This design was run with modified .lib files in place of the original ASAP7 PDK's. Gate delays, capacitances and power were changed (see the excerpt below), so these are not the results of the original ASAP7. The PDK's .lef, .gds and wire RC files are unchanged.

**config.mk**
```make
export PLATFORM = asap7
export DESIGN_NAME = scg_mrs
export DESIGN_NICKNAME = d
export VERILOG_FILES = /design/src/rtl/scg_pkg.sv /design/src/rtl/scg_wait_cnt.sv /design/src/rtl/scg_mrs.sv
export SDC_FILE = /design/constraint.sdc
export NUM_CORES = 1
export LEC_CHECK = 0
export BUFFER_PORTS_ARGS = -buffer_cell BUFx2_ASAP7_75t_R
export CAP_MARGIN = 20
export CORE_MARGIN = 1.5
export CORE_UTILIZATION = 57
export CORNER = TC
export DETAILED_ROUTE_END_ITERATION = 7
export GPL_ROUTABILITY_DRIVEN = 0
export GPL_TIMING_DRIVEN = 1
export PLACE_DENSITY_LB_ADDON = 0.2
export RECOVER_POWER = 100
export SLEW_MARGIN = 20
export SYNTH_ARGS = -nofsm -noshare
export SYNTH_HDL_FRONTEND = slang
export SYNTH_HIERARCHICAL = 1
export SYNTH_MINIMUM_KEEP_SIZE = 0
export SYNTH_SLANG_ARGS = --single-unit
export TC_NLDM_LIB_FILES = /design/modified/asap7sc7p5t_AO_RVT_TT_nldm_211120.lib /design/modified/asap7sc7p5t_INVBUF_RVT_TT_nldm_220122.lib /design/modified/asap7sc7p5t_OA_RVT_TT_nldm_211120.lib /design/modified/asap7sc7p5t_SIMPLE_RVT_TT_nldm_211120.lib /design/modified/asap7sc7p5t_SEQ_RVT_TT_nldm_220123.lib
export TNS_END_PERCENT = 1
```
**constraint.sdc**
```tcl
# times in ps, capacitances in fF
create_clock -name clk -period 440 [get_ports clk]
set_clock_uncertainty 5 [all_clocks]
set_input_delay 22 -clock clk [delete_from_list [all_inputs] [get_ports clk]]
set_output_delay 22 -clock clk [all_outputs]
set_load 0.5 [all_outputs]
```
**src/rtl/scg_pkg.sv**
```systemverilog
// Shared definitions for the scg_* SDRAM command sequence generators:
// command encodings, mode-register bit positions and config legality.
package scg_pkg;

    typedef enum logic [3:0] {
        CMD_NOP = 4'd0,
        CMD_PRE = 4'd5,
        CMD_MRS = 4'd7
    } scg_cmd_e;

    localparam int unsigned MR_BL_LSB   = 0;
    localparam int unsigned MR_BL_W     = 3;
    localparam int unsigned MR_BT_BIT   = 3;
    localparam int unsigned MR_CL_LSB   = 4;
    localparam int unsigned MR_CL_W     = 3;
    localparam int unsigned MR_WB_BIT   = 9;
    localparam int unsigned A10_PRE_ALL = 10;

    // Burst length 0-3 or 7 (full page), CAS latency 2 or 3.
    function automatic logic mrs_cfg_legal(input logic [2:0] bl, input logic [2:0] cl);
        return (bl inside {3'd0, 3'd1, 3'd2, 3'd3, 3'd7}) && (cl inside {3'd2, 3'd3});
    endfunction

endpackage

```
**src/rtl/scg_wait_cnt.sv**
```systemverilog
// Load-and-count-down timer; expired is high while the count sits at 1.
module scg_wait_cnt #(
    parameter int unsigned W = 2
) (
    input  logic         clk,
    input  logic         n_rst,
    input  logic         load,
    input  logic [W-1:0] load_val,
    output logic         expired
);

    logic [W-1:0] r_cnt;

    // Saturates at zero so an idle counter never wraps.
    always_ff @(posedge clk or negedge n_rst) begin
        if (!n_rst) begin
            r_cnt <= '0;
        end else if (load) begin
            r_cnt <= load_val;
        end else if (r_cnt != '0) begin
            r_cnt <= r_cnt - W'(1);
        end
    end

    assign expired = (r_cnt == W'(1));

endmodule

```
**src/rtl/scg_mrs.sv**
```systemverilog
// Mode-register-set sequence generator: optional PRECHARGE ALL + tRP,
// then one MRS/EMRS + tMRD, then a done (or err) pulse.
module scg_mrs
    import scg_pkg::*;
#(
    parameter int unsigned ADDR_W    = 13,
    parameter int unsigned BA_W      = 2,
    parameter int unsigned T_RP      = 3,
    parameter int unsigned T_MRD     = 2,
    parameter bit          PRE_FIRST = 1'b1
) (
    input  logic              clk,
    input  logic              n_rst,
    input  logic              start,
    input  logic [2:0]        burst_len,
    input  logic              burst_type,
    input  logic [2:0]        cas_lat,
    input  logic              wb_single,
    input  logic              ext_sel,
    input  logic [ADDR_W-1:0] ext_val,
    output logic              busy,
    output logic              done,
    output logic              err,
    output logic [3:0]        command,
    output logic [ADDR_W-1:0] addr,
    output logic [BA_W-1:0]   ba
);

    localparam int unsigned MAX_T = (T_RP > T_MRD) ? T_RP : T_MRD;
    localparam int unsigned CNT_W = $clog2(MAX_T + 1);

    typedef enum logic [2:0] {
        S_IDLE, S_PRE, S_WAIT_RP, S_MRS, S_WAIT_MRD, S_DONE, S_ERR
    } state_e;

    state_e            r_state;
    state_e            w_next;
    logic [2:0]        r_bl;
    logic              r_bt;
    logic [2:0]        r_cl;
    logic              r_wb;
    logic              r_ext;
    logic [ADDR_W-1:0] r_ext_val;

    scg_cmd_e          w_cmd;
    logic              w_load;
    logic [CNT_W-1:0]  w_load_val;
    logic              w_expired;

    scg_wait_cnt #(.W(CNT_W)) u_wait_cnt (
        .clk      (clk),
        .n_rst    (n_rst),
        .load     (w_load),
        .load_val (w_load_val),
        .expired  (w_expired)
    );

    always_ff @(posedge clk or negedge n_rst) begin
        if (!n_rst) begin
            r_state   <= S_IDLE;
            r_bl      <= '0;
            r_bt      <= 1'b0;
            r_cl      <= '0;
            r_wb      <= 1'b0;
            r_ext     <= 1'b0;
            r_ext_val <= '0;
        end else begin
            r_state <= w_next;
            if (r_state == S_IDLE && start) begin
                r_bl      <= burst_len;
                r_bt      <= burst_type;
                r_cl      <= cas_lat;
                r_wb      <= wb_single;
                r_ext     <= ext_sel;
                r_ext_val <= ext_val;
            end
        end
    end

    always_comb begin
        w_next     = r_state;
        w_cmd      = CMD_NOP;
        addr       = '0;
        ba         = '0;
        busy       = 1'b1;
        done       = 1'b0;
        err        = 1'b0;
        w_load     = 1'b0;
        w_load_val = '0;
        unique case (r_state)
            S_IDLE: begin
                busy = 1'b0;
                // Legality is judged on the live inputs being captured this cycle.
                if (start) begin
                    if (!ext_sel && !mrs_cfg_legal(burst_len, cas_lat)) w_next = S_ERR;
                    else if (PRE_FIRST)                                  w_next = S_PRE;
                    else                                                 w_next = S_MRS;
                end
            end
            S_PRE: begin
                w_cmd             = CMD_PRE;
                addr[A10_PRE_ALL] = 1'b1;
                if (T_RP == 1) begin
                    w_next = S_MRS;
                end else begin
                    w_next     = S_WAIT_RP;
                    w_load     = 1'b1;
                    w_load_val = CNT_W'(T_RP - 1);
                end
            end
            S_WAIT_RP: begin
                if (w_expired) w_next = S_MRS;
            end
            S_MRS: begin
                w_cmd = CMD_MRS;
                if (r_ext) begin
                    ba   = BA_W'(1);
                    addr = r_ext_val;
                end else begin
                    addr[MR_BL_LSB +: MR_BL_W] = r_bl;
                    addr[MR_BT_BIT]            = r_bt;
                    addr[MR_CL_LSB +: MR_CL_W] = r_cl;
                    addr[MR_WB_BIT]            = r_wb;
                end
                if (T_MRD == 1) begin
                    w_next = S_DONE;
                end else begin
                    w_next     = S_WAIT_MRD;
                    w_load     = 1'b1;
                    w_load_val = CNT_W'(T_MRD - 1);
                end
            end
            S_WAIT_MRD: begin
                if (w_expired) w_next = S_DONE;
            end
            S_DONE: begin
                done   = 1'b1;
                w_next = S_IDLE;
            end
            S_ERR: begin
                done   = 1'b1;
                err    = 1'b1;
                w_next = S_IDLE;
            end
            default: w_next = S_IDLE;
        endcase
    end

    assign command = w_cmd;

endmodule

```
**asap7_excerpts/config.mk**
```make
# From asap7/config.mk (excerpt)
# The design's config.mk overrides what is set with ?=.
export DONT_USE_CELLS          = *x1p*_ASAP7* *xp*_ASAP7*
export DONT_USE_CELLS          += SDF* ICG*
export IO_PLACER_H             ?= M4
export IO_PLACER_V             ?= M5
export PLACE_DENSITY ?= 0.60
export MIN_ROUTING_LAYER       ?= M2
export MIN_CLK_ROUTING_LAYER   ?= M4
export MAX_ROUTING_LAYER       ?= M7
```
**asap7_excerpts/tech.lef**
```lef
# From asap7/lef/asap7_tech_1x_201209.lef (excerpt)
LAYER M2
  TYPE ROUTING ;
  DIRECTION HORIZONTAL ;
  WIDTH 0.018 ;
  PITCH 0.045 0.036 ;
END M2
LAYER M3
  TYPE ROUTING ;
  DIRECTION VERTICAL ;
  PITCH 0.036 ;
  WIDTH 0.018 ;
END M3
LAYER M4
  TYPE ROUTING ;
  DIRECTION HORIZONTAL ;
  PITCH 0.048 ;
  WIDTH 0.024 ;
END M4
LAYER M5
  TYPE ROUTING ;
  DIRECTION VERTICAL ;
  PITCH 0.048 ;
  WIDTH 0.024 ;
END M5
LAYER M6
  TYPE ROUTING ;
  DIRECTION HORIZONTAL ;
  PITCH 0.064 ;
  WIDTH 0.032 ;
END M6
LAYER M7
  TYPE ROUTING ;
  DIRECTION VERTICAL ;
  PITCH 0.064 ;
  WIDTH 0.032 ;
  TYPE ROUTING ;
  DIRECTION VERTICAL ;
END M7
# From asap7/lef/asap7sc7p5t_28_R_1x_220121a.lef (excerpt)
SITE asap7sc7p5t
  CLASS CORE ;
  SIZE 0.054 BY 0.270 ;
END asap7sc7p5t
```
**asap7_excerpts/setRC.tcl**
```tcl
# From asap7/setRC.tcl (excerpt)
# Resistance in kohm and capacitance in fF, per um of wire. Final timing uses extracted values instead.
set_layer_rc -layer M2 -resistance 4.62311E-02 -capacitance 1.84542E-01
set_layer_rc -layer M3 -resistance 3.63251E-02 -capacitance 1.53955E-01
set_layer_rc -layer M4 -resistance 2.03083E-02 -capacitance 1.89434E-01
set_layer_rc -layer M5 -resistance 1.93005E-02 -capacitance 1.71593E-01
set_layer_rc -layer M6 -resistance 1.18619E-02 -capacitance 1.76146E-01
set_layer_rc -layer M7 -resistance 1.25311E-02 -capacitance 1.47030E-01
set_wire_rc -signal -resistance 3.23151E-02 -capacitance 1.73323E-01
set_wire_rc -clock -resistance 5.13971E-02 -capacitance 1.44549E-01
```
**asap7_excerpts/modified/cells.lib**
```liberty
/* Modified .lib (not the original ASAP7 values) */
/* An excerpt, not the whole library; the values are the modified ones that the flow read. It holds,
   for a selection of cell families, the type with the most total area after synthesis of the first
   run. It also covers part of the worst setup path after layout of the first run. Some of that
   path's arcs have their delay table, with only the index points near the path's slews and loads.
   The other tables are samples, cut to their first index points. All files have the units and
   conditions of the first. Other cells, attributes and tables are omitted. */
/* /design/modified/asap7sc7p5t_AO_RVT_TT_nldm_211120.lib (modified) */
library (asap7sc7p5t_AO_RVT_TT_nldm_211120) {
  delay_model : table_lookup;
  capacitive_load_unit (1,ff);
  leakage_power_unit : "1pW";
  time_unit : "1ps";
  voltage_unit : "1V";
  nom_voltage : 0.7;
  lu_table_template (delay_template_7x7_x1) {
    variable_1 : input_net_transition;
    variable_2 : total_output_net_capacitance;
  }
  power_lut_template (power_template_7x7_x1) {
    variable_1 : input_transition_time;
    variable_2 : total_output_net_capacitance;
  }
  cell (AO21x2_ASAP7_75t_R) {
    area : 0.10206;
    leakage_power () {
      value : 167.843;
    }
    pin (Y) {
      direction : output;
      function : "(A1 * A2) + (B)";
      timing () {
        related_pin : "A2";
        timing_sense : positive_unate;
        timing_type : combinational;
        cell_rise (delay_template_7x7_x1) {
          index_1 ("80, 160");
          index_2 ("1.44, 2.88");
          values ( \
            "21.2462, 23.3988", \
            "26.6105, 28.8928" \
          );
        }
      }
      internal_power () {
        related_pin : "B";
        when : "(!A1 * !A2)";
        rise_power (power_template_7x7_x1) {
          index_1 ("5, 10, 20");
          index_2 ("1.44, 2.88, 5.76");
          values ( \
            "0.147027, 0.154347, 0.160901", \
            "0.143892, 0.150868, 0.15773", \
            "0.138704, 0.143433, 0.149502" \
          );
        }
      }
    }
    pin (A1) {
      direction : input;
      capacitance : 0.545212;
      rise_capacitance : 0.545212;
      fall_capacitance : 0.537791;
    }
    pin (A2) {
      direction : input;
      capacitance : 0.560364;
      rise_capacitance : 0.560364;
      fall_capacitance : 0.55997;
    }
    pin (B) {
      direction : input;
      capacitance : 0.560997;
      rise_capacitance : 0.553902;
      fall_capacitance : 0.560997;
    }
  }
}
/* /design/modified/asap7sc7p5t_INVBUF_RVT_TT_nldm_220122.lib (modified) */
library (asap7sc7p5t_INVBUF_RVT_TT_nldm_211120) {
  lu_table_template (delay_template_7x7_x1) {
    variable_1 : input_net_transition;
    variable_2 : total_output_net_capacitance;
  }
  cell (BUFx2_ASAP7_75t_R) {
    area : 0.0729;
    leakage_power () {
      value : 143.247;
    }
    pin (Y) {
      direction : output;
      function : "A";
      timing () {
        related_pin : "A";
        timing_sense : positive_unate;
        timing_type : combinational;
        cell_rise (delay_template_7x7_x1) {
          index_1 ("40, 80, 160, 320");
          index_2 ("23.04, 46.08, 92.16");
          values ( \
            "58.6261, 96.0122, 170.736", \
            "64.8647, 102.299, 176.994", \
            "73.1746, 110.834, 185.416", \
            "83.9778, 121.407, 196.197" \
          );
        }
      }
    }
    pin (A) {
      direction : input;
      capacitance : 0.432766;
      rise_capacitance : 0.432766;
      fall_capacitance : 0.432726;
    }
  }
  cell (INVx1_ASAP7_75t_R) {
    area : 0.04374;
    leakage_power () {
      value : 53.2052;
    }
    pin (Y) {
      direction : output;
      function : "!A";
      timing () {
        related_pin : "A";
        timing_sense : negative_unate;
        timing_type : combinational;
        cell_rise (delay_template_7x7_x1) {
          index_1 ("5, 10, 20");
          index_2 ("0.72, 1.44, 2.88");
          values ( \
            "3.3845, 4.82221, 7.63199", \
            "4.26269, 5.69179, 8.48332", \
            "5.68067, 7.48161, 10.3707" \
          );
        }
      }
    }
    pin (A) {
      direction : input;
      capacitance : 0.43395;
      rise_capacitance : 0.43395;
      fall_capacitance : 0.433753;
    }
  }
}
/* /design/modified/asap7sc7p5t_OA_RVT_TT_nldm_211120.lib (modified) */
library (asap7sc7p5t_OA_RVT_TT_nldm_211120) {
  lu_table_template (delay_template_7x7_x1) {
    variable_1 : input_net_transition;
    variable_2 : total_output_net_capacitance;
  }
  cell (OA211x2_ASAP7_75t_R) {
    area : 0.11664;
    leakage_power () {
      value : 288.372;
    }
    pin (Y) {
      direction : output;
      function : "(A1 * B * C) + (A2 * B * C)";
      timing () {
        related_pin : "A1";
        timing_sense : positive_unate;
        timing_type : combinational;
        cell_rise (delay_template_7x7_x1) {
          index_1 ("5, 10");
          index_2 ("1.44, 2.88, 5.76");
          values ( \
            "16.6715, 19.3247, 23.7544", \
            "17.5644, 20.2209, 24.6454" \
          );
        }
      }
    }
    pin (A1) {
      direction : input;
      capacitance : 0.405116;
      rise_capacitance : 0.400992;
      fall_capacitance : 0.405116;
    }
    pin (A2) {
      direction : input;
      capacitance : 0.429034;
      rise_capacitance : 0.42882;
      fall_capacitance : 0.429034;
    }
    pin (B) {
      direction : input;
      capacitance : 0.326864;
      rise_capacitance : 0.326864;
      fall_capacitance : 0.321666;
    }
    pin (C) {
      direction : input;
      capacitance : 0.335697;
      rise_capacitance : 0.335697;
      fall_capacitance : 0.32856;
    }
  }
}
/* /design/modified/asap7sc7p5t_SIMPLE_RVT_TT_nldm_211120.lib (modified) */
library (asap7sc7p5t_SIMPLE_RVT_TT_nldm_211120) {
  lu_table_template (delay_template_7x7_x1) {
    variable_1 : input_net_transition;
    variable_2 : total_output_net_capacitance;
  }
  power_lut_template (power_template_7x7_x1) {
    variable_1 : input_transition_time;
    variable_2 : total_output_net_capacitance;
  }
  cell (AND2x2_ASAP7_75t_R) {
    area : 0.08748;
    pin (Y) {
      direction : output;
      function : "(A * B)";
      timing () {
        related_pin : "B";
        timing_sense : positive_unate;
        timing_type : combinational;
        cell_rise (delay_template_7x7_x1) {
          index_1 ("10, 20, 40");
          index_2 ("2.88, 5.76");
          values ( \
            "23.1686, 29.0628", \
            "26.0088, 31.9205", \
            "30.8808, 36.8606" \
          );
        }
      }
    }
    pin (A) {
      direction : input;
      capacitance : 0.323828;
      rise_capacitance : 0.323828;
      fall_capacitance : 0.314969;
    }
    pin (B) {
      direction : input;
      capacitance : 0.352636;
      rise_capacitance : 0.352437;
      fall_capacitance : 0.352636;
    }
  }
  cell (AND3x1_ASAP7_75t_R) {
    area : 0.08748;
    leakage_power () {
      value : 174.315;
    }
    pin (Y) {
      direction : output;
      function : "(A * B * C)";
      timing () {
        related_pin : "C";
        timing_sense : positive_unate;
        timing_type : combinational;
        cell_rise (delay_template_7x7_x1) {
          index_1 ("10, 20");
          index_2 ("11.52, 23.04");
          values ( \
            "65.0205, 107.733", \
            "66.6318, 109.34" \
          );
        }
      }
    }
    pin (A) {
      direction : input;
      capacitance : 0.395136;
      rise_capacitance : 0.394698;
      fall_capacitance : 0.395136;
    }
    pin (B) {
      direction : input;
      capacitance : 0.37052;
      rise_capacitance : 0.37052;
      fall_capacitance : 0.362538;
    }
    pin (C) {
      direction : input;
      capacitance : 0.370034;
      rise_capacitance : 0.370034;
      fall_capacitance : 0.361316;
    }
  }
  cell (NAND2x1_ASAP7_75t_R) {
    area : 0.08748;
    leakage_power () {
      value : 138.678;
    }
    pin (Y) {
      direction : output;
      function : "(!A) + (!B)";
      timing () {
        related_pin : "A";
        timing_sense : negative_unate;
        timing_type : combinational;
        cell_rise (delay_template_7x7_x1) {
          index_1 ("5, 10, 20");
          index_2 ("0.72, 1.44");
          values ( \
            "9.54693, 12.274", \
            "11.1251, 13.9417", \
            "14.4906, 17.2541" \
          );
        }
      }
    }
    pin (A) {
      direction : input;
      capacitance : 0.930772;
      rise_capacitance : 0.930772;
      fall_capacitance : 0.896733;
    }
    pin (B) {
      direction : input;
      capacitance : 0.930911;
      rise_capacitance : 0.929512;
      fall_capacitance : 0.930911;
    }
  }
  cell (NOR2x1_ASAP7_75t_R) {
    area : 0.08748;
    leakage_power () {
      value : 95.1928;
    }
    pin (Y) {
      direction : output;
      function : "(!A * !B)";
      timing () {
        related_pin : "A";
        timing_sense : negative_unate;
        timing_type : combinational;
        cell_rise (delay_template_7x7_x1) {
          index_1 ("5, 10");
          index_2 ("0.72, 1.44");
          values ( \
            "4.55811, 5.93602", \
            "5.29656, 6.68534" \
          );
        }
      }
      internal_power () {
        related_pin : "B";
        rise_power (power_template_7x7_x1) {
          index_1 ("5, 10, 20");
          index_2 ("0.72, 1.44");
          values ( \
            "0.355806, 0.36278", \
            "0.344526, 0.355256", \
            "0.336781, 0.342498" \
          );
        }
      }
    }
    pin (A) {
      direction : input;
      capacitance : 0.86117;
      rise_capacitance : 0.828819;
      fall_capacitance : 0.86117;
    }
    pin (B) {
      direction : input;
      capacitance : 0.874775;
      rise_capacitance : 0.874775;
      fall_capacitance : 0.872651;
    }
  }
  cell (TIEHIx1_ASAP7_75t_R) {
    area : 0.04374;
    leakage_power () {
      value : 1.13988;
    }
    pin (H) {
      direction : output;
      function : "1";
    }
  }
  cell (XOR2x2_ASAP7_75t_R) {
    area : 0.16038;
    leakage_power () {
      value : 260.832;
    }
    pin (Y) {
      direction : output;
      function : "(A * !B) + (!A * B)";
      timing () {
        related_pin : "A";
        timing_sense : positive_unate;
        timing_type : combinational;
        when : "!B";
        cell_rise (delay_template_7x7_x1) {
          index_1 ("5, 10, 20");
          index_2 ("1.44, 2.88");
          values ( \
            "15.9022, 18.5991", \
            "16.7349, 19.43", \
            "18.279, 20.9615" \
          );
        }
      }
    }
    pin (A) {
      direction : input;
      capacitance : 0.73667;
      rise_capacitance : 0.671318;
      fall_capacitance : 0.73667;
    }
    pin (B) {
      direction : input;
      capacitance : 0.777625;
      rise_capacitance : 0.777625;
      fall_capacitance : 0.77147;
    }
  }
}
/* /design/modified/asap7sc7p5t_SEQ_RVT_TT_nldm_220123.lib (modified) */
library (asap7sc7p5t_SEQ_RVT_TT_nldm_220123) {
  lu_table_template (delay_template_7x7) {
    variable_1 : input_net_transition;
    variable_2 : total_output_net_capacitance;
  }
  power_lut_template (passive_power_template_7x1) {
    variable_1 : input_transition_time;
  }
  cell (DFFASRHQNx1_ASAP7_75t_R) {
    area : 0.37908;
    leakage_power () {
      value : 473.23;
    }
    pin (QN) {
      direction : output;
      function : "IQN";
      timing () {
        related_pin : "CLK";
        timing_sense : non_unate;
        timing_type : rising_edge;
        cell_rise (delay_template_7x7) {
          index_1 ("20, 40");
          index_2 ("2.88, 5.76, 11.52");
          values ( \
            "51.8695, 62.3058, 80.287", \
            "55.9943, 66.4336, 84.397" \
          );
        }
      }
    }
    pin (CLK) {
      direction : input;
      capacitance : 0.425867;
      rise_capacitance : 0.425867;
      fall_capacitance : 0.424208;
      internal_power () {
        when : "(!D * !RESETN * !SETN * !QN)";
        rise_power (passive_power_template_7x1) {
          index_1 ("5, 10");
          values ( \
            "0.261674, 0.258826" \
          );
        }
      }
    }
    pin (D) {
      direction : input;
      capacitance : 0.516745;
      rise_capacitance : 0.516745;
      fall_capacitance : 0.514055;
    }
    pin (RESETN) {
      direction : input;
      capacitance : 0.680607;
      rise_capacitance : 0.680607;
      fall_capacitance : 0.678338;
    }
    pin (SETN) {
      direction : input;
      capacitance : 0.993094;
      rise_capacitance : 0.991061;
      fall_capacitance : 0.993094;
    }
    ff (IQN,IQNN) {
      clear : "!SETN";
      clocked_on : "CLK";
      next_state : "!D";
      preset : "!RESETN";
    }
  }
}
```
(results with the modified .lib)
# Word level (Yosys, flattened, before mapping)

Index checks and enable logic that the tools add are counted.

Register bits: 27
Output and inout bits: 22
Word-level logic and storage cells: 61

$add $sub $neg: 1
Equal/unequal tests: 16
Muxes and demuxes: 22
Reduce and logical (&&, ||, !) cells: 14

Operators with widths:

| kind                                              | number |
|---|---|
| == test 3 x 2 -> 1 bit (second input constant)    | 6 |
| two-way mux 3 bit                                 | 5 |
| one-hot mux 3 bit (5 select lines)                | 1 |
| == test 3 bit (second input constant)             | 4 |
| two-way mux 10 bit                                | 1 |
| two-way mux 2 bit                                 | 4 |
| two-way mux 1 bit                                 | 7 |
| two-way mux 7 bit                                 | 1 |
| == test 3 x 1 -> 1 bit (second input constant)    | 2 |
| logical NOT 3 bit                                 | 2 |
| one-hot mux 3 bit (2 select lines)                | 1 |
| nonzero test 2 bit                                | 3 |
| nonzero test 5 bit                                | 1 |
| != test 2 x 1 -> 1 bit (second input constant)    | 2 |
| one-hot mux 2 bit (2 select lines)                | 1 |
| OR reduction 2 bit                                | 2 |
| logical AND 1 bit                                 | 3 |
| AND reduction 3 bit                               | 1 |
| == test 2 x 1 -> 1 bit (second input constant)    | 1 |
| logical NOT 1 bit                                 | 2 |
| != test 2 bit (second input constant)             | 1 |
| one-hot mux 1 bit (2 select lines)                | 1 |
| subtractor 2 x 1 -> 2 bit (second input constant) | 1 |

# Logic depth before layout (Yosys ltp)

Gate-level depths: netlist of the first run.

Depth after elaboration: 8
Gate-level depth with buffers: 6
Mapped depth without buffers: 5

# By module

Netlist of the first run, hierarchy kept.

Modules (own cells, without submodules):

| module       | times used | cells each | area an instance (µm²) | sequential area each (µm²) |
|---|---|---|---|---|
| scg_mrs      | 1          | 154        | 21.010                 | 9.477 |
| scg_wait_cnt | 1          | 10         | 1.604                  | 0.758 |

# Least setup slack after synthesis of the first run

Ideal clock, no wire load.

Kind: register -> register
Start: register r_state[0]
End: register r_bl[0]
Setup time: 13.4 ps
Data arrival time: 146.1 ps
Slack: 275.5 ps
Stages on the path, launching flop included: 6
Path buffers: 2
Cell sequence: DFFASRHQNx1 AND2x4 AND3x1 BUFx6f BUFx4f AO21x2

Longest elaborated chain between the ends: 2

Ends and longest elaborated chain:

| item                     | line          | source |
|---|---|---|
| start: declaration       | scg_mrs.sv:36 | `state_e r_state;` |
| start signal: assignment | scg_mrs.sv:68 | `r_state <= w_next;` |
| logical NOT 3 bit        | scg_mrs.sv:69 | `if (r_state == S_IDLE && start) begin` |
| logical AND 1 bit        | scg_mrs.sv:69 |  |
| end signal: assignment   | scg_mrs.sv:70 | `r_bl <= burst_len;` |
| end: declaration         | scg_mrs.sv:38 | `logic [2:0] r_bl;` |

Every way passes these cells.
A chain may end at the register's enable or synchronous reset.

# Final worst setup path of the first run

Start: register r_state[0]
End: register r_ext_val[11]

Longest elaborated chain between the ends: 2

Ends and longest elaborated chain:

| item                   | line          | source |
|---|---|---|
| logical NOT 3 bit      | scg_mrs.sv:69 |  |
| logical AND 1 bit      | scg_mrs.sv:69 |  |
| end signal: assignment | scg_mrs.sv:75 | `r_ext_val <= ext_val;` |
| end: declaration       | scg_mrs.sv:43 | `logic [ADDR_W-1:0] r_ext_val;` |

Every way passes these cells.

# The excerpt's cells in the synthesized netlist of the first run

Cells by type:

| cell type        | number | area of all instances (µm²) |
|---|---|---|
| DFFASRHQNx1      | 27     | 10.235 |
| NOR2x1           | 27     | 2.362 |
| AO21x2           | 18     | 1.837 |
| BUFx2            | 15     | 1.094 |
| OA211x2          | 8      | 0.933 |
| INVx1            | 20     | 0.875 |
| NAND2x1          | 10     | 0.875 |
| AND3x1           | 4      | 0.350 |
| XOR2x2           | 2      | 0.321 |
| AND2x2           | 3      | 0.262 |
| TIEHIx1          | 2      | 0.087 |
| other types (12) | 28     | 3.383 |
| all cells        | 164    | 22.614 |

# Worst setup path after layout of the first run, arc by arc

With extracted wires. A load is pins plus wire; the timer also models wire resistance, so a delay can differ from the table's value at that load.

Kind: register -> register
Launch clock arrival: 38.7 ps

Arcs:

| cell type   | pins      | edges        | wire delay to the input (ps) | input slew (ps) | fanout | load (fF) | cell delay (ps) | arrival at the output (ps) |
|---|---|---|---|---|---|---|---|---|
| DFFASRHQNx1 | CLK to QN | rise to rise | 0.0                          | 32.3            | 6      | 3.35      | 56.0            | 94.7 |
| AND2x2      | B to Y    | rise to rise | 0.2                          | 32.6            | 5      | 3.26      | 29.8            | 124.6 |
| AND3x1      | C to Y    | rise to rise | 0.1                          | 19.0            | 17     | 13.31     | 72.2            | 197.0 |
| BUFx2       | A to Y    | rise to rise | 1.6                          | 119.3           | 29     | 23.68     | 67.4            | 266.0 |
| AO21x2      | A2 to Y   | rise to rise | 5.2                          | 96.5            | 1      | 0.99      | 21.6            | 292.9 |

Data arrival time: 293.0 ps
Data required time: 463.2 ps
Slack: 170.2 ps

(results with the modified .lib)
==> results of run 1 <==
## metrics by stage
stage / setup slack, ps / power [W] / cell area (µm²) / hold WS [ps]
2_1_floorplan: 275.5 / 0.0002857 / 23.75 / 1.340
3_3_place_gp: 201.4 / 0.0002823 / 25.95 / 32.43
3_5_place_dp: 196.9 / 0.0002857 / 25.95 / 32.82
4_1_cts: 188.6 / 0.0003181 / 28.80 / 0.1217
5_1_grt: 159.3 / 0.0003303 / 29.45 / 2.155
6_report: 170.2 / 0.0003183 / 29.45 / 0.5143
## synth_stat cells (3+ instances only)
library cell  number  area (µm²)
INVx1             20      0.8748
BUFx2             15       1.094
NOR2x1            27       2.362
AO21x1            10      0.8748
NAND2x1           10      0.8748
AND2x2             3      0.2624
BUFx3              4      0.3499
AO21x2            18       1.837
AND3x1             4      0.3499
DFFASRHQNx1       27       10.24
OA211x2            8      0.9331
## power breakdown
group          internal (W)  switching, W  leakage (nW)
Clock            0.00000892     0.0000194         0.295
Combinational     0.0000889     0.0000608          18.2
Sequential         0.000113     0.0000277          7.43
## worst min-delay path by stage
| stage | startpoint | to | cells past startpoint |
|---|---|---|---|
| 2_1_floorplan | n_rst | r_bl[0]$_DFFE_PN0P_ | 0 |
| 3_3_place_gp | ext_val[3] | r_ext_val[3]$_DFFE_PN0P_ | 2 |
| 3_5_place_dp | ext_val[3] | r_ext_val[3]$_DFFE_PN0P_ | 2 |
| 4_1_cts | ext_val[8] | r_ext_val[8]$_DFFE_PN0P_ | 3 |
| 5_1_grt | ext_sel | r_ext$_DFFE_PN0P_ | 3 |
| 6_report | n_rst | r_ext_val[4]$_DFFE_PN0P_ | 2 |
## sequential cells by signal, indices dropped and copies added, names as in the netlist
signal / cells
r_ext_val: 13
u_wait_cnt/r_cnt: 2
r_wb: 1
r_state: 3
r_bl: 3
r_bt: 1
r_cl: 3
r_ext: 1
## timing repair
item | in CTS | in global routing
hold buffers | 35 | 10
setup endpoints to repair | 0 | 0
hold endpoints to repair | 52 | 10
## cell families after synthesis
group                     after synthesis  synth area share, %
and+or+nand+nor                        47                19.02
buffers and inverters                  44                14.38
AOI/OAI and AO/OA                      41                19.34
DFF                                    27                45.26
other                                   3               0.5803
xor gates and xnor gates                2                1.418
## metal layers
| layer | vias up | part of all wire, % | track usage (%) |
|---|---|---|---|
| M7 | - | 0 | 0 |
| M6 | 0 | 0 | 0 |
| M3 | 120 | 50 | 12.85 |
| M5 | 0 | 5.0 | 2.315 |
| M2 | 881 | 35 | 12.32 |
| M1 | 665 | - | - |
| M4 | 26 | 9.9 | 2.189 |
## final cells by class
class / count / share of cell area, %
inverters: 20 / 2.970
tie cells: 29 / 4.307
clock inverters: 1 / 0.2475
flip-flops and latches: 27 / 34.75
clock buffers: 3 / 0.7426
repair buffers: 90 / 22.28
multi-input cells: 90 / 30.35
well taps: 44 / 4.356
==> flow_summary_export.csv, run 1 <==
group,metric,value,unit
sta,rsz0062_at_grt,"no",
global_route,overflow,0,
finish,stdcell_count,304,
drt,first_pass_iters,2,
sta,finalSetupTns,0,ps
cts,clk_latency,39,ps
setup_path,start_kind,"flop",
cts,tritoncts,"done",
finish,area_growth,30.24,%
power_and_ir_drop,p_per_area,10810,nW/µm²
power_and_ir_drop,p_leak,25.96,nW
finish,layout_commonest_cell,"BUFx2",
logic_synthesis,ys_seq_elements,27,
global_route,grtUsageTotal,6.103,%
cts,path_clk_slew,35,ps
setup_path,cp_num_cells,4,
setup_path,worstPathCellList,"AND2x2, AND3x1, BUFx2, AO21x2",
sta,finalSetupViolations,0,
setup_path,crit_type,"reg -> reg",
drt,wl_per_cell,1.434,µm
sta,slew_headroom,62.71,%
finish,multiInputGateArea,8.938,µm²
drt,route.vias.total,1692,
sta,final_max_slew_viol_count,0,
placement,portBuffers,44,
finish,layout_common_cells,"BUFx2, NOR2x1, DFFASRHQNx1, TIEHIx1, INVx1",
placement,placed_cells,255,
global_route,grt_pass1_vias,1588,
cts,clock-sinks,27,
setup_path,r2r-end,"r_ext_val[11]$_DFFE_PN0P_",
cts,ctsResizeCount,0,
setup_path,rrSetupSlack,170,ps
logic_synthesis,yosysUniqueCellTypes,23,
drt,m4_length,43,µm
drt,vias_per_cell,5.566,
floorplanning,io-pin-count,47,
logic_synthesis,synth-seq-area-share,45.26,%
setup_path,max_stage_delay,72,ps
sta,tightest_slew,119.3,ps
setup_path,ff2ff_path_depth,4,
outcome,status,"completed",
setup_path,cpLargestDelayFamily,"simple AND/OR/NAND/NOR gates",
finish,drive_gt1_share,50.00,%
setup_path,critical-path-slowest-cell,"AND3x1",
cts,cts_buffers,3,
sta,finalCritPeriodShare,61.31,%
finish,final_util,79.15,%
run,maxCapViolations,0,
setup_path,cp_num_buf_inv,1,
finish,regArea,10.24,µm²
finish,antenna_cells,0,
drt,ant_nets,0,
drt,drcViolationCount,0,
setup_path,startpoint,"r_state[0]$_DFFE_PN0P_",
floorplanning,dieWidth,9.298,µm
logic_synthesis,syn_avg_cell_area,0.1379,µm²
drt,drt-initial-drc-count,31,
setup_path,arrival,293,ps
floorplanning,fp.dieH,9.298,µm
hold_path,holdCritPathClass,"in -> async",
floorplanning,initial_utilization,60.78,%
setup_path,worstPathRequired,463,ps
drt,wirelength_m2,154,µm
placement,hpwl,304.8,µm
logic_synthesis,ys.flop_type,"DFFASRHQNx1",
logic_synthesis,synthCells,164,
global_route,grt_max_degree,30,
setup_path,r2r_start,"r_state[0]$_DFFE_PN0P_",
setup_path,critPathMaxFanout,29,
global_route,grt_pass1_wl,708,µm
drt,wl_m3,216,µm
setup_path,crit_end,"r_ext_val[11]$_DFFE_PN0P_",
setup_path,crit_path_end_kind,"flop",
cts,postCtsSetupBuffers,0,
floorplanning,num_rows,22,
cts,cts-root-buf,"BUFx2",
sta,fmax,3707,MHz
drt,routed_wl,436,µm
logic_synthesis,async_flop_share,100.0,%
floorplanning,coreArea,37.21,µm²
sta,fin_crit,269.8,ps
cts,cts_buffer_depth,2,
cts,cts_max_level,1,
logic_synthesis,ys.warnings.count,33,
logic_synthesis,synth_area,22.61,µm²
finish,fin_nets,286,
floorplanning,die_area,86.45,µm²
finish,fillers,185,
power_and_ir_drop,vdd_drop_max,3.258,mV
sta,finalHoldViolations,0,
No activity file was read; power rests on OpenSTA's default activity.
==> run 2, diff against run 1 <==
--- a/config.mk
+++ b/config.mk
@@ -5,10 +5,11 @@
 export SDC_FILE = /design/constraint.sdc
 export NUM_CORES = 1
 export LEC_CHECK = 0
+export ABC_AREA = 1
 export BUFFER_PORTS_ARGS = -buffer_cell BUFx2_ASAP7_75t_R
 export CAP_MARGIN = 20
 export CORE_MARGIN = 1.5
-export CORE_UTILIZATION = 57
+export CORE_UTILIZATION = 54
 export CORNER = TC
 export DETAILED_ROUTE_END_ITERATION = 7
 export GPL_ROUTABILITY_DRIVEN = 0
==> constraint.sdc (replaced) <==
# times in ps, capacitances in fF
create_clock -name clk -period 252 [get_ports clk]
set_clock_uncertainty 5 [all_clocks]
set_input_delay 12.6 -clock clk [delete_from_list [all_inputs] [get_ports clk]]
set_output_delay 12.6 -clock clk [all_outputs]
set_load 0.5 [all_outputs]
(results with the modified .lib)
==> flow_summary_export.csv, run 2 <==
group,metric,value,unit
outcome,status,"completed",
hold_path,min_from,"burst_len[2]",
logic_synthesis,async_flop_share,100.0,%
floorplanning,io-pin-count,47,
sta,rsz0062_at_grt,"no",
power_and_ir_drop,p_per_area,22200,nW/µm²
cts,clock-sinks,27,
drt,vias_per_cell,5.339,
drt,drcViolationCount,0,
logic_synthesis,synth_comb_area_leader,"simple AND/OR/NAND/NOR gates",
cts,clk_latency,40,ps
finish,fin_nets,317,
logic_synthesis,synth_most_common_cell,"NOR2x1",
finish,layout_commonest_cell,"BUFx2",
logic_synthesis,ys_seq_elements,27,
global_route,grtUsageTotal,6.307,%
cts,ctsResizeCount,0,
cts,holdBufCountCts,48,
run,maxCapViolations,0,
power_and_ir_drop,pwr-share-comb,56.4,%
global_route,grt_pass1_vias,1889,
setup_path,startpoint,"r_state[0]$_DFFE_PN0P_",
power_and_ir_drop,p_int,0.0004414,W
power_and_ir_drop,pwr-share-clk,7.2,%
finish,area_growth,32.99,%
setup_path,crit_type,"reg -> reg",
logic_synthesis,netlist.area_leader.share,42.34,%
cts,postCtsSetupBuffers,0,
setup_path,critPathMaxFanout,44,
sta,slew_headroom,46.13,%
drt,routed_wl,473,µm
finish,multiInputGateArea,10.94,µm²
sta,fin_crit,217.3,ps
drt,first_pass_iters,4,
sta,finalCritPeriodShare,86.21,%
logic_synthesis,synth_area,24.17,µm²
power_and_ir_drop,p_leak,27.07,nW
logic_synthesis,ys.warnings.count,33,
logic_synthesis,synth_adder_area_share,0,%
setup_path,worstPathCellList,"INVx1, NOR2x2, INVx1, NOR2x1, INVx1, NOR2x1, AO21x2",
placement,portBuffers,44,
logic_synthesis,synth-seq-area-share,42.34,%
sta,final_max_slew_viol_count,0,
setup_path,ff2ff_path_depth,7,
floorplanning,coreArea,43.04,µm²
drt,ant_nets,0,
cts,path_clk_slew,36,ps
floorplanning,num_rows,24,
floorplanning,fp.dieH,9.690,µm
setup_path,crit_end,"r_ext_val[7]$_DFFE_PN0P_",
logic_synthesis,synth_area_leaders,"DFFASRHQNx1, NOR2x1, AO21x2",
logic_synthesis,synth_commonest_cells,"NOR2x1, DFFASRHQNx1, AO21x2, INVx1, OA21x2",
drt,wl_per_cell,1.395,µm
logic_synthesis,yosysTopAreaCell,"DFFASRHQNx1",
floorplanning,initial_utilization,56.17,%
logic_synthesis,synthCells,178,
logic_synthesis,yosys.area_share.simple,28.77,%
logic_synthesis,syn_avg_cell_area,0.1358,µm²
finish,top_register,"r_ext_val",
finish,antenna_cells,0,
logic_synthesis,ys.flop_type,"DFFASRHQNx1",
drt,drt-initial-drc-count,15,
sta,fmax,4603,MHz
setup_path,crit_path_end_kind,"flop",
cts,cts_buffer_depth,2,
finish,final_util,74.70,%
cts,cts-root-buf,"BUFx2",
sta,finalSetupViolations,0,
finish,regArea,10.24,µm²
logic_synthesis,synth_compound_area_share,17.19,%
setup_path,start_kind,"flop",
finish,largest_reg_flops,13,
finish,fin_area,32.15,µm²
floorplanning,die_area,93.90,µm²
setup_path,crit_top_cell,"INVx1",
finish,drive_gt1_share,46.74,%
drt,route.vias.total,1810,
setup_path,r2r_start,"r_state[0]$_DFFE_PN0P_",
global_route,grt_pass1_wl,805,µm
setup_path,max_stage_delay,63,ps
finish,layout_common_cells,"BUFx2, NOR2x1, DFFASRHQNx1, TIEHIx1, INVx1",
power_and_ir_drop,power.share.sequential,36.4,%
logic_synthesis,synth_xor_area_share,0,%
setup_path,worstPathRequired,275,ps
sta,finalSetupTns,0,ps
cts,cts_max_level,1,
cts,tritoncts,"done",
placement,hpwl,335.8,µm
finish,fillers,226,
sta,tightest_slew,172.4,ps
power_and_ir_drop,vdd_drop_max,4.753,mV
cts,cts_buffers,3,
setup_path,r2r-end,"r_ext_val[7]$_DFFE_PN0P_",
setup_path,rrSetupSlack,35,ps
hold_path,holdCritPathClass,"in -> reg",
power_and_ir_drop,p_switching,0.0002721,W
floorplanning,dieWidth,9.690,µm
setup_path,critical-path-slowest-cell,"NOR2x1",
global_route,grt_max_degree,45,
placement,place_area,28.47,µm²
global_route,overflow,0,
setup_path,arrival,240,ps
sta,finalHoldViolations,0,
power_and_ir_drop,p_sw_share,38.13,%
logic_synthesis,yosysUniqueCellTypes,22,
run 2: worst min path at each step:
stage	end	slack (ps)	depth (start not counted)
2_1_floorplan	r_bl[0]$_DFFE_PN0P_	-8	0
6_report	r_state[0]$_DFFE_PN0P_	2	7
3_3_place_gp	r_ext_val[4]$_DFFE_PN0P_	23	2
3_5_place_dp	r_ext_val[4]$_DFFE_PN0P_	24	2
4_1_cts	r_ext_val[4]$_DFFE_PN0P_	0.3	4
5_1_grt	r_ext_val[3]$_DFFE_PN0P_	0.2	4
run 2: cells by family after synthesis:
logic type / count (synthesis)
AOI/OAI and AO/OA: 40
buffers and inverters: 35
DFF: 27
other: 3
and+or+nand+nor: 73
run 2: power by group through the flow:
stage | Clock (W) | Combinational (W) | Sequential [W]
6_report | 0.0000514 | 0.000402 | 0.000260
5_1_grt | 0.0000552 | 0.000423 | 0.000264
4_1_cts | 0.0000521 | 0.000412 | 0.000260
3_5_place_dp | 0 | 0.000398 | 0.000264
3_3_place_gp | 0 | 0.000394 | 0.000264
2_1_floorplan | 0 | 0.000380 | 0.000256
run 2: final cells by class:
| cell class | count | share of cell area (%) |
|---|---|---|
| Timing Repair Buffer | 95 | 21.59 |
| Tie cell | 29 | 3.946 |
| Clock buffer | 3 | 0.6803 |
| Multi-Input combinational cell | 113 | 34.01 |
| Inverter | 23 | 3.356 |
| Tap cell | 48 | 4.354 |
| Clock inverter | 1 | 0.2268 |
| Sequential cell | 27 | 31.84 |
run 2: metal layers:
| layer | share of wire [%] | wire, µm | GRT usage (%) | up-vias |
|---|---|---|---|---|
| M1 | - | - | - | 735 |
| M5 | 7.2 | 34 | 3.341 | 0 |
| M3 | 51 | 240 | 13.24 | 95 |
| M7 | 0 | 0 | 0 | - |
| M6 | 0 | 0 | 0 | 0 |
| M4 | 7.0 | 33 | 1.802 | 32 |
| M2 | 35 | 165 | 12.27 | 948 |
run 2: per-stage QoR:
stage	instances	power [W]	hold WS [ps]	worst slack, ps
finish	339	0.0007136	1.969	34.75
detailed placement	285	0.0006622	23.65	94.26
global route	339	0.0007429	0.2110	28.38
floorplan	204	0.0006359	-8.060	113.5
global placement	285	0.0006572	23.07	96.27
CTS	337	0.0007240	0.3333	53.93
run 2: critical path, delay by kind of cell (launching register included):
kind / cells / cell delay (ps)
AND/OR/NAND/NOR: 3 / 74
flip-flops: 1 / 59
AO/OA/AOI/OAI: 1 / 26
buffers and inverters: 3 / 24
